$ cat src/rtl/debounce_pkg.sv
// Shared definitions for the input debouncer: FSM state encodings and a
// helper that decodes the debounced level from a state.
package debounce_pkg;

    typedef enum logic [1:0] {
        S_LOW      = 2'd0,
        S_LOW_CHK  = 2'd1,
        S_HIGH     = 2'd2,
        S_HIGH_CHK = 2'd3
    } state_e;

    // The accepted level stays high while a falling change is still being checked.
    function automatic logic is_high_state(input state_e st);
        return (st == S_HIGH) || (st == S_HIGH_CHK);
    endfunction

endpackage

$ cat src/rtl/sync_chain.sv
// Multi-flop synchroniser for a slow asynchronous level. All stages clear to 0
// on reset; the output is the last stage. Also used on the trigger path of the
// pulse lengthener.
module sync_chain #(
    parameter int STAGES = 32'd2
) (
    input  logic clk,
    input  logic rst,
    input  logic in_i,
    output logic out_o
);

    logic [STAGES-1:0] sync_q;

    // Shift the raw input through the synchroniser flops.
    always_ff @(posedge clk) begin
        if (rst) begin
            sync_q <= '0;
        end else begin
            sync_q <= {sync_q[STAGES-2:0], in_i};
        end
    end

    assign out_o = sync_q[STAGES-1];

endmodule

$ cat src/rtl/debouncer.sv
// Debouncer: synchronises a noisy asynchronous level, accepts a change only
// after DEBOUNCE_CYCLES consecutive stable samples, and produces a clean
// level, one-cycle rise/fall strobes and a saturating count of accepted rises.
module debouncer
    import debounce_pkg::*;
#(
    parameter int unsigned DEBOUNCE_CYCLES = 32'd1 << 20,
    parameter int          SYNC_STAGES     = 32'd3,
    parameter int          CNT_WIDTH       = 32'd16
) (
    input  logic                 clk,
    input  logic                 rst,
    input  logic                 in_async,
    input  logic                 clr_events,
    output logic                 level,
    output logic                 rise,
    output logic                 fall,
    output logic [CNT_WIDTH-1:0] events
);

    localparam int            DCNT_W    = $clog2(DEBOUNCE_CYCLES) + 32'd1;
    localparam [DCNT_W-1:0]   DCNT_LOAD = DCNT_W'(DEBOUNCE_CYCLES - 32'd1);

    logic                 sync_s;
    state_e               state_q, state_d;
    logic [DCNT_W-1:0]    dcnt_q, dcnt_d;
    logic                 level_q, level_d;
    logic                 rise_q, rise_d;
    logic                 fall_q, fall_d;
    logic [CNT_WIDTH-1:0] events_q, events_d;

    sync_chain #(
        .STAGES (SYNC_STAGES)
    ) u_sync (
        .clk   (clk),
        .rst   (rst),
        .in_i  (in_async),
        .out_o (sync_s)
    );

    // Debounce FSM: a change is accepted once the count of stable samples expires.
    always_comb begin
        state_d = state_q;
        dcnt_d  = dcnt_q;
        rise_d  = 1'b0;
        fall_d  = 1'b0;
        case (state_q)
            S_LOW: begin
                if (sync_s) begin
                    state_d = S_LOW_CHK;
                    dcnt_d  = DCNT_LOAD;
                end else begin
                    state_d = S_LOW;
                end
            end
            S_LOW_CHK: begin
                if (!sync_s) begin
                    state_d = S_LOW;
                end else if (dcnt_q == '0) begin
                    state_d = S_HIGH;
                    rise_d  = 1'b1;
                end else begin
                    dcnt_d = dcnt_q - DCNT_W'(32'd1);
                end
            end
            S_HIGH: begin
                if (!sync_s) begin
                    state_d = S_HIGH_CHK;
                    dcnt_d  = DCNT_LOAD;
                end else begin
                    state_d = S_HIGH;
                end
            end
            S_HIGH_CHK: begin
                if (sync_s) begin
                    state_d = S_HIGH;
                end else if (dcnt_q == '0) begin
                    state_d = S_LOW;
                    fall_d  = 1'b1;
                end else begin
                    dcnt_d = dcnt_q - DCNT_W'(32'd1);
                end
            end
            default: begin
                state_d = S_LOW;
                dcnt_d  = '0;
            end
        endcase
        level_d = is_high_state(state_d);
    end

    // Accepted-rise counter, driven from the registered strobe so a clear
    // issued while rise is visible still counts that rise.
    always_comb begin
        events_d = events_q;
        if (clr_events && rise_q) begin
            events_d = CNT_WIDTH'(32'd1);
        end else if (clr_events) begin
            events_d = '0;
        end else if (rise_q && (events_q != '1)) begin
            events_d = events_q + CNT_WIDTH'(32'd1);
        end else begin
            events_d = events_q;
        end
    end

    // State, counter and registered outputs.
    always_ff @(posedge clk) begin
        if (rst) begin
            state_q  <= S_LOW;
            dcnt_q   <= '0;
            level_q  <= 1'b0;
            rise_q   <= 1'b0;
            fall_q   <= 1'b0;
            events_q <= '0;
        end else begin
            state_q  <= state_d;
            dcnt_q   <= dcnt_d;
            level_q  <= level_d;
            rise_q   <= rise_d;
            fall_q   <= fall_d;
            events_q <= events_d;
        end
    end

    assign level  = level_q;
    assign rise   = rise_q;
    assign fall   = fall_q;
    assign events = events_q;

endmodule

$ cat config.mk
export PLATFORM = ihp-sg13g2
export DESIGN_NAME = debouncer
export DESIGN_NICKNAME = d
export VERILOG_FILES = /design/src/rtl/debounce_pkg.sv /design/src/rtl/sync_chain.sv /design/src/rtl/debouncer.sv
export SDC_FILE = /design/constraint.sdc
export NUM_CORES = 1
export LEC_CHECK = 0
export BUFFER_PORTS_ARGS = -buffer_cell sg13g2_buf_4
export CORE_ASPECT_RATIO = 0.8
export CORE_MARGIN = 30
export CORE_UTILIZATION = 40
export DETAILED_ROUTE_END_ITERATION = 10
export SYNTH_ARGS = -nofsm -noshare
export SYNTH_HDL_FRONTEND = slang
export SYNTH_SLANG_ARGS = --single-unit
$ cat constraint.sdc
create_clock -name clk -period 2 [get_ports clk]
set_clock_uncertainty 0.1 [all_clocks]
set_input_delay 0.2 -clock clk [delete_from_list [all_inputs] [get_ports clk]]
set_output_delay 0.2 -clock clk [all_outputs]
set_load 0.05 [all_outputs]
=== Word-level counts from Yosys, hierarchy flattened ===
Cells that the tools add are included.
Widths: inputs -> output; s select.

* Bits in registers: 45
* Bits in latches: 0
* RAM bits: 0
* ROM bits: 0
* Bits of input ports: 4
* Output and inout port bits: 19
* Logic and storage cells: 50
* Memories kept: 0

* $add $sub $neg: 2
* Multiply operators: 0
* Div/mod/pow operators: 0
* $lt $le $gt $ge: 0
* Equal/unequal tests: 10
* Shift operators: 0
* Mux-type cells: 17
* Bitwise gates (word level): 3
* Reductions and logical operators: 10

{| class="wikitable"
|+ Operators by type and width
! operator !! number
|-
| $mux 21 || 5
|-
| $pmux 21 s4 || 1
|-
| $logic_not 21->1 || 1
|-
| $sub 21x1->21 const B || 1
|-
| $add 16x1->16 const B || 1
|-
| $ne 16x16->1 const B || 1
|-
| $reduce_or 3->1 || 3
|-
| $eq 2x2->1 const B || 4
|-
| $mux 2 || 4
|-
| $pmux 2 s4 || 1
|-
| $mux 1 || 6
|-
| $ne 2x1->1 const B || 2
|-
| $ne 2x2->1 const B || 2
|-
| $reduce_and 4->1 || 1
|-
| $not 1->1 || 3
|-
| $reduce_bool 3->1 || 1
|-
| $eq 2x1->1 const B || 1
|-
| $logic_and 1x1->1 || 2
|-
| $logic_not 2->1 || 1
|-
| $logic_or 1x1->1 || 1
|}

=== Logic depth before layout (Yosys ltp) ===
Gate-level depths: netlist of the first run.

* Depth in word-level cells: 6
* Depth in mapped cells: 8
* Mapped depth without buffers: 5

=== Hierarchy ===
Synthesis of the first run repeated with hierarchy kept, for this count alone.

* Cells, all modules: 283
* Area, all modules: 4390.8 um^2

{| class="wikitable"
|+ Modules (own cells, without submodules)
! module !! times used !! cells an instance !! area each (um^2) !! seq. area each (um^2)
|-
| debouncer || 1 || 276 || 4209.4 || 2008.5
|-
| sync_chain || 1 || 7 || 181.4 || 147.0
|}

=== Worst setup path before layout of the first run ===
Ideal clock, no wire load.

* Kind: register -> register
* Start point: register events_q[8] (netlist: events[8])
* End point: register events_q[13] (netlist: events[13])
* Library setup time: 0.126 ns
* Arrival time: 1.220 ns
* Data required time: 1.774 ns
* Path slack: 0.554 ns
* Stages on the path, launching flop included: 6
* Path buffers: 0
* Period minus slack after synthesis: 1.446 ns
* Cells stage by stage: dfrbpq_1 -> and4_1 -> nand4_1 -> nor3_1 -> and4_1 -> nor3_1

* Word-level cells in the longest chain between the ends: 2
* Elaborated cells on any way between the ends: 3
* Those cells by class: 1 x add/sub; 1 x eq/ne; 1 x reduce/logical

{| class="wikitable"
|+ RTL lines
! item !! line !! text
|-
| from (decl) || debouncer.sv:30 || <nowiki>logic [CNT_WIDTH-1:0] events_q, events_d;</nowiki>
|-
| from (signal assigned) || debouncer.sv:122 || <nowiki>events_q <= events_d;</nowiki>
|-
| branches (longest 2 deep; another with $add 16x1->16) || -- ||
|}

Parallel ways; which one is timed is not known.
A chain may end at the register's enable or synchronous reset.

=== Final worst setup path of the first run ===
* Start point: register dcnt_q[0]
* End point: register dcnt_q[18]

* Word-level cells in the longest chain between the ends: 4
* Elaborated cells on any way between the ends: 6
* Those cells by class: 1 x add/sub; 4 x mux; 1 x reduce/logical

{| class="wikitable"
|+ RTL lines
! item !! line !! text
|-
| from (decl) || debouncer.sv:26 || <nowiki>logic [DCNT_W-1:0] dcnt_q, dcnt_d;</nowiki>
|-
| from (signal assigned) || debouncer.sv:118 || <nowiki>dcnt_q <= dcnt_d;</nowiki>
|-
| $sub 21x1->21 or $logic_not 21->1 (tied branches) || -- ||
|-
| $mux 21 (*) || debouncer.sv:59, debouncer.sv:77 ||
|-
| $mux 21, on equally long branches || debouncer.sv:75, debouncer.sv:57 ||
|-
| $pmux 21 s4 (*) || debouncer.sv:47 || <nowiki>case (state_q)</nowiki>
|}

Every way passes the cells marked *; elsewhere a longest branch is shown, timed or not. The select of a mux whose other input is x is not followed.

==> results of run 1 <==
## power by group through the flow
stage / combinational, mW / clock, mW / sequential [mW]
floorplan: 0.0913 / 0 / 1.23
global placement: 0.107 / 0 / 1.23
detailed placement: 0.108 / 0 / 1.23
CTS: 0.111 / 0.390 / 1.22
global route: 0.125 / 0.416 / 1.22
finish: 0.113 / 0.373 / 1.22
## Yosys cell counts
master    number  area (sq um)
nand4_1       10         108.9
inv_1         19         103.4
nor4_2         2         43.55
nor2_1        35         254.0
a22oi_1        1         10.85
or3_1          2         25.40
or2_1          2         18.14
nor3_1        33         299.4
nand3_1       11         99.79
nor2b_1       10         90.72
o21ai_1       14         127.0
and2_1         4         36.29
xnor2_1        7         101.6
or4_1          2         29.03
xor2_1         1         14.52
nor3_2         1         16.33
a21o_1         1         12.70
buf_1          8         58.06
a21oi_1       23         208.7
a221oi_1       5         72.58
mux2_1         2         36.29
dfrbpq_1      44          2156
and4_1         3         43.55
buf_8          1         23.59
and3_1         3         38.10
nand2b_1      10         90.72
nand2_1       14         101.6
tiehi          1         7.258
nor4_1         9         97.98
buf_4          3         43.55
## layout make-up
| type | count | share of cell area, % |
|---|---|---|
| Tie cell | 44 | 6.186 |
| Multi-Input combinational cell | 205 | 38.31 |
| Clock inverter | 4 | 0.4218 |
| Clock buffer | 9 | 2.531 |
| Timing Repair Buffer | 38 | 8.787 |
| Inverter | 19 | 2.004 |
| Sequential cell | 44 | 41.76 |
## critical path, cell delays in order (launching register included)
cell	delay, ns
dfrbpq_1	0.24
nor4_2	0.30
nand4_1	0.17
buf_1	0.17
nor4_2	0.24
mux2_1	0.22
a221oi_1	0.11
## per-layer routing
layer | vias up | wire (um) | track usage, % | part of all wire, %
Metal5 | - | 0 | 0 | 0
Metal1 | 1136 | - | - | -
Metal2 | 897 | 4165 | 9.455 | 54
Metal3 | 31 | 3396 | 6.576 | 44
Metal4 | 0 | 123 | 0 | 1.6
## timing repair
action                                 in CTS  in global routing
endpoints found under the hold margin       2                  0
hold buffers                                2                  0
setup buffers                               0                  0
## flip-flops by register name (all words and copies together) (netlist names)
signal / count
dcnt_q: 21
events: 16
u_sync.sync_q: 3
state_q: 2
fall: 1
rise: 1
## stage by stage
stage | setup slack [ns] | utilization (%) | instance area [sq um] | instances | hold WS [ns]
floorplan | 0.5539 | - | 4681 | 324 | 0.1464
global placement | 0.4153 | 47.23 | 4977 | 348 | 0.1512
detailed placement | 0.3457 | 47.23 | 4977 | 348 | 0.1534
CTS | 0.3162 | 48.98 | 5162 | 363 | 0.07728
global route | 0.1669 | 48.98 | 5162 | 363 | 0.07979
finish | 0.3120 | 48.98 | 5162 | 363 | 0.09353
## cells by family after synthesis
| logic type | Yosys count |
|---|---|
| DFF | 44 |
| other | 1 |
| buffers and inverters | 31 |
| muxes | 2 |
| and+or+nand+nor | 151 |
| xor gates and xnor gates | 8 |
| AOI/OAI and AO/OA | 44 |
## worst paths after layout
path	slack, ns	start	endpoint
worst max-delay path	0.31	dcnt_q[0]$_SDFFE_PP0P_	dcnt_q[18]$_SDFFE_PP0P_
worst min-delay path	0.09	clr_events	events[0]$_SDFFE_PP0P_
worst max register to register	0.31	dcnt_q[0]$_SDFFE_PP0P_	dcnt_q[18]$_SDFFE_PP0P_
worst min register to register	0.16	u_sync.sync_q[1]$_SDFF_PP0_	u_sync.sync_q[2]$_SDFF_PP0_
==> out/qor.csv, run 1 <==
metric,value,unit
Max rail drop VDD,4.379,mV
vias in the first global route,2130,
clock group share of total power,21.9,%
drt drc,0,
CP Data Arrival Time,1.68,ns
drt total wl,7.684,mm
initial antenna violation count,0,
power consumption,1.705,mW
CTS tree,built,
CTS sink count,44,
latest clock arrival within the worst-skew pair,0.24,ns
Max Buffers Root-to-Sink,2,
min cycle time layout,1.688,ns
Area Growth Syn to Fin,18.15,%
worst-path maximum fanout,8,
first-pass GRT wire length,12.44,mm
via/cell ratio,5.686,
H-tree depth,3,
HPWL Detailed,5.882,mm
total CTS buffers,9,
largest family of logic cells by synthesized area,simple AND/OR/NAND/NOR gates,
reg2reg path depth,6,
max-fanout violation count,0,
WP data required,1.99,ns
status,finished clean,
Cell Rows,24,
Post-Syn Area,4369,sq um
DR WL/cell,21.17,um
Int Pwr,1.421,mW
Crit Path Class,register to register,
"commonest non-fill, non-tap cells in the layout","dfrbpq_1, tiehi, nor2_1, nor3_1, buf_4",
final hold viol count,0,
sequential area share after synthesis,49.34,%
Sequential Power Share,71.5,%
cell depth of the worst min-delay path,4,
DR iter-0 viols,87,
Post-Syn Instances,281,
routability congestion estimate,0.4799,
Simple-Gate Fraction of Synth Area,31.89,%
number of max-cap violations,0,
Initial DRT Pass Iterations,4,
"Setup violations, final",0,
XOR/XNOR share of the synthesized area,2.658,%
setup_tns,0,ns
Ports,23,
PD cells,330.3,nW/um^2
complex-gate fraction of the synthesized area,9.883,%
Root Buffer,buf_4,
die area,27140,sq um
Yosys reg bits,44,
CP Capture Type,register,
Slew headroom,82.21,%
GR Util All Layers,3.941,%
Final Max Slew Viols,0,
worst slew pin tran,0.4461,ns
n_diodes,0,
synthesized area per cell,15.55,sq um
Initial Util,41.46,%
Die X,176.8,um
Switch Pwr,0.2835,mW
Tapcells,0,
unrepaired setup endpoints after global routing,no,
warnings from Yosys,1,
Hold WC Path Type,input pin to register,
Register Area,2156,sq um
Unique masters post-synth,30,
fill cell count,644,
fraction of layout cells with a size suffix above 1,9.366,%
Fmax,592.4,MHz
Pleak,351.0,nW
Multi-input gate area,1978,sq um
Net Sw Frac,16.63,%
Die Y,153.5,um
Worst-path clk slew,0.05,ns
Tcrit/Tclk final,84.40,%
ANT nets after route,0,
Via Count,2064,
Logic pwr share,6.6,%
Core ar.,10540,sq um
post-synthesis mux area share,0.8306,%
Startpoint Class,register,
"Gates resized, CTS repair",0,
largest net degree at the start of global routing,9,
port bufs,22,
total grt overflow,0,
Post-layout nets,365,
No activity file was read; power rests on OpenSTA's default activity.
==> run 2: changes to the inputs <==
==> constraint.sdc (replaced) <==
create_clock -name clk -period 1.46 [get_ports clk]
set_clock_uncertainty 0.1 [all_clocks]
set_input_delay 0.146 -clock clk [delete_from_list [all_inputs] [get_ports clk]]
set_output_delay 0.146 -clock clk [all_outputs]
set_load 0.05 [all_outputs]
==> run 2 against run 1 <==
Effect of this change:
- sequential power is 37% higher
- critical path depth is 1 higher
- final cell count is 9.4% higher
- via count is 8.7% higher
- register-to-register slack worse by 0.24 ns
- fmax is 21% higher
- first-iteration DRC count is 53% higher
- critical path type unchanged
- largest cell class unchanged
- highest routed layer unchanged
==> out/qor.csv, run 2 (same netlist as run 1, synthesis figures left out) <==
metric,value,unit,change
fraction of layout cells with a size suffix above 1,11.34,%,was 9.366%
drt total wl,8.353,mm,was 7.684 mm
Hold WC Path Type,input pin to register,,unchanged
total grt overflow,0,,unchanged
HPWL Detailed,6.504,mm,was 5.882 mm
worst-path maximum fanout,4,,was 8
Area Growth Syn to Fin,24.83,%,was 18.15%
unrepaired setup endpoints after global routing,no,,unchanged
Ports,23,,unchanged
latest clock arrival within the worst-skew pair,0.23,ns,was 0.24 ns
DR WL/cell,21.04,um,was 21.17 um
Logic pwr share,7.9,%,was 6.6%
placed inst area,5206,sq um,was 4977 sq um
Post-layout nets,399,,was 365
Startpoint Class,register,,unchanged
final hold viol count,0,,unchanged
Die Y,153.5,um,unchanged
H-tree depth,3,,unchanged
initial antenna violation count,0,,unchanged
Layout Cells excl Fill,397,,was 363
Via Count,2244,,was 2064
routed wl Metal3,3.815,mm,was 3.396 mm
port bufs,22,,unchanged
Core ar.,10540,sq um,unchanged
GR Util Metal2,10.12,%,was 9.455%
number of max-cap violations,0,,unchanged
clock group share of total power,21.8,%,was 21.9%
Fmax,719.5,MHz,was 592.4 MHz
Max rail drop VDD,3.461,mV,was 4.379 mV
WL Metal4,123,um,unchanged
PD cells,435.2,nW/um^2,was 330.3 nW/um^2
n_diodes,0,,unchanged
CTS sink count,44,,unchanged
Initial DRT Pass Iterations,4,,unchanged
max-fanout violation count,0,,unchanged
die area,27140,sq um,unchanged
CP Data Arrival Time,1.39,ns,was 1.68 ns
CTS tree,built,,unchanged
DRT Metal2 WL,4.414,mm,was 4.165 mm
routability congestion estimate,0.4803,,was 0.4799
Metal3 usage,7.243,%,was 6.576%
Initial Util,41.46,%,unchanged
Tapcells,0,,unchanged
Switch Pwr,0.4065,mW,was 0.2835 mW
Most Crowded Layer GR,Metal2,,unchanged
Max Buffers Root-to-Sink,2,,unchanged
largest net degree at the start of global routing,9,,unchanged
Net Sw Frac,17.13,%,was 16.63%
ANT nets after route,0,,unchanged
dpl cells,377,,was 348
power consumption,2.374,mW,was 1.705 mW
drt drc,0,,unchanged
Tcrit/Tclk final,95.19,%,was 84.40%
Cell Rows,24,,unchanged
fin area,5454,sq um,was 5162 sq um
Sequential Power Share,70.3,%,was 71.5%
Int Pwr,1.967,mW,was 1.421 mW
R2R setup slack,0.07,ns,was 0.31 ns
status,finished clean,,unchanged
"commonest non-fill, non-tap cells in the layout","tiehi, dfrbpq_1, buf_1, nor2_1",,"was dfrbpq_1, tiehi, nor2_1, nor3_1, buf_4"
Pleak,335.5,nW,was 351.0 nW
WP data required,1.46,ns,was 1.99 ns
DR iter-0 viols,133,,was 87
CP Capture Type,register,,unchanged
Worst-path clk slew,0.05,ns,about the same
setup_tns,0,ns,unchanged
first-pass GRT wire length,13.42,mm,was 12.44 mm
Root Buffer,buf_4,,unchanged
vias in the first global route,2305,,was 2130
Crit Path Class,register to register,,unchanged
"Setup violations, final",0,,unchanged
Metal4 Use GR,0,%,unchanged
worst slew pin tran,0.2981,ns,was 0.4461 ns
GR Util All Layers,4.276,%,was 3.941%
final hold slack,0.04357,ns,was 0.09353 ns
total CTS buffers,9,,unchanged
min cycle time layout,1.390,ns,was 1.688 ns
Final Max Slew Viols,0,,unchanged
"most common cell after layout, fill and taps aside",tiehi,,
via/cell ratio,5.652,,was 5.686
Top reg by flops,dcnt_q,,unchanged
Die X,176.8,um,unchanged
Largest register FFs,21,,unchanged
Slew headroom,88.11,%,was 82.21%
==> run 2: cell types whose count changed in the layout (fill, tap and decap cells not counted), sizes merged <==
cell / before / now
dlygate4sd3: 2 / 1
buf: 45 / 80
==> run 2: final cells by class <==
type / instances / area [sq um]
clock buffer: 9 / 130.6
clock inverter: 4 / 21.77
fill: 630 / 5084
inverter: 19 / 103.4
multi-input combinational: 205 / 1996
sequential: 44 / 2157
tie: 44 / 319.3
timing repair buffer: 72 / 725.8
==> run 2: critical path, cell delays in order, from the launching register on <==
cell	delay (ns)
dfrbpq_2	0.20
nor4_2	0.21
buf_1	0.13
nand3_1	0.14
buf_1	0.13
o21ai_1	0.11
nand4_1	0.16
o21ai_1	0.07
==> run 2: routing by layer <==
metal / vias to the layer above / share of wire [%]
Metal4: 0 / 1.5
Metal2: 1007 / 53
Metal5: - / 0
Metal1: 1206 / -
Metal3: 31 / 46
==> run 2: power groups by stage <==
stage	Clock, mW	Combinational, mW	Sequential, mW
2_1_floorplan	0	0.125	1.69
3_3_place_gp	0	0.162	1.69
3_5_place_dp	0	0.166	1.69
4_1_cts	0.538	0.173	1.67
5_1_grt	0.584	0.206	1.67
6_report	0.517	0.188	1.67
==> run 2: final timing paths <==
kind | startpoint | end | depth (start not counted)
setup reg to reg | dcnt_q[2]$_SDFFE_PP0P_ | dcnt_q[11]$_SDFFE_PP0P_ | 7
hold / removal | clr_events | events[0]$_SDFFE_PP0P_ | 4
hold reg to reg | u_sync.sync_q[1]$_SDFF_PP0_ | u_sync.sync_q[2]$_SDFF_PP0_ | 1
setup / recovery | dcnt_q[2]$_SDFFE_PP0P_ | dcnt_q[11]$_SDFFE_PP0P_ | 7
==> run 2: per-stage QoR <==
stage | utilization, % | setup slack [ns]
after floorplan | - | 0.01392
after global placement | 49.40 | 0.08971
after detailed placement | 49.40 | -0.01714
after CTS | 51.14 | 0.05143
after global routing | 51.76 | 0.01465
final | 51.76 | 0.07023
==> run 2: timing repair <==
| item | CTS | global route |
|---|---|---|
| setup buffers | 1 | 5 |
| pin swaps | 0 | 4 |
| endpoints found under the hold margin | 1 | 0 |
| gates resized for setup | 0 | 7 |
| cloned | 0 | 0 |
| hold buffers | 1 | 0 |
| setup endpoints to repair | 1 | 24 |
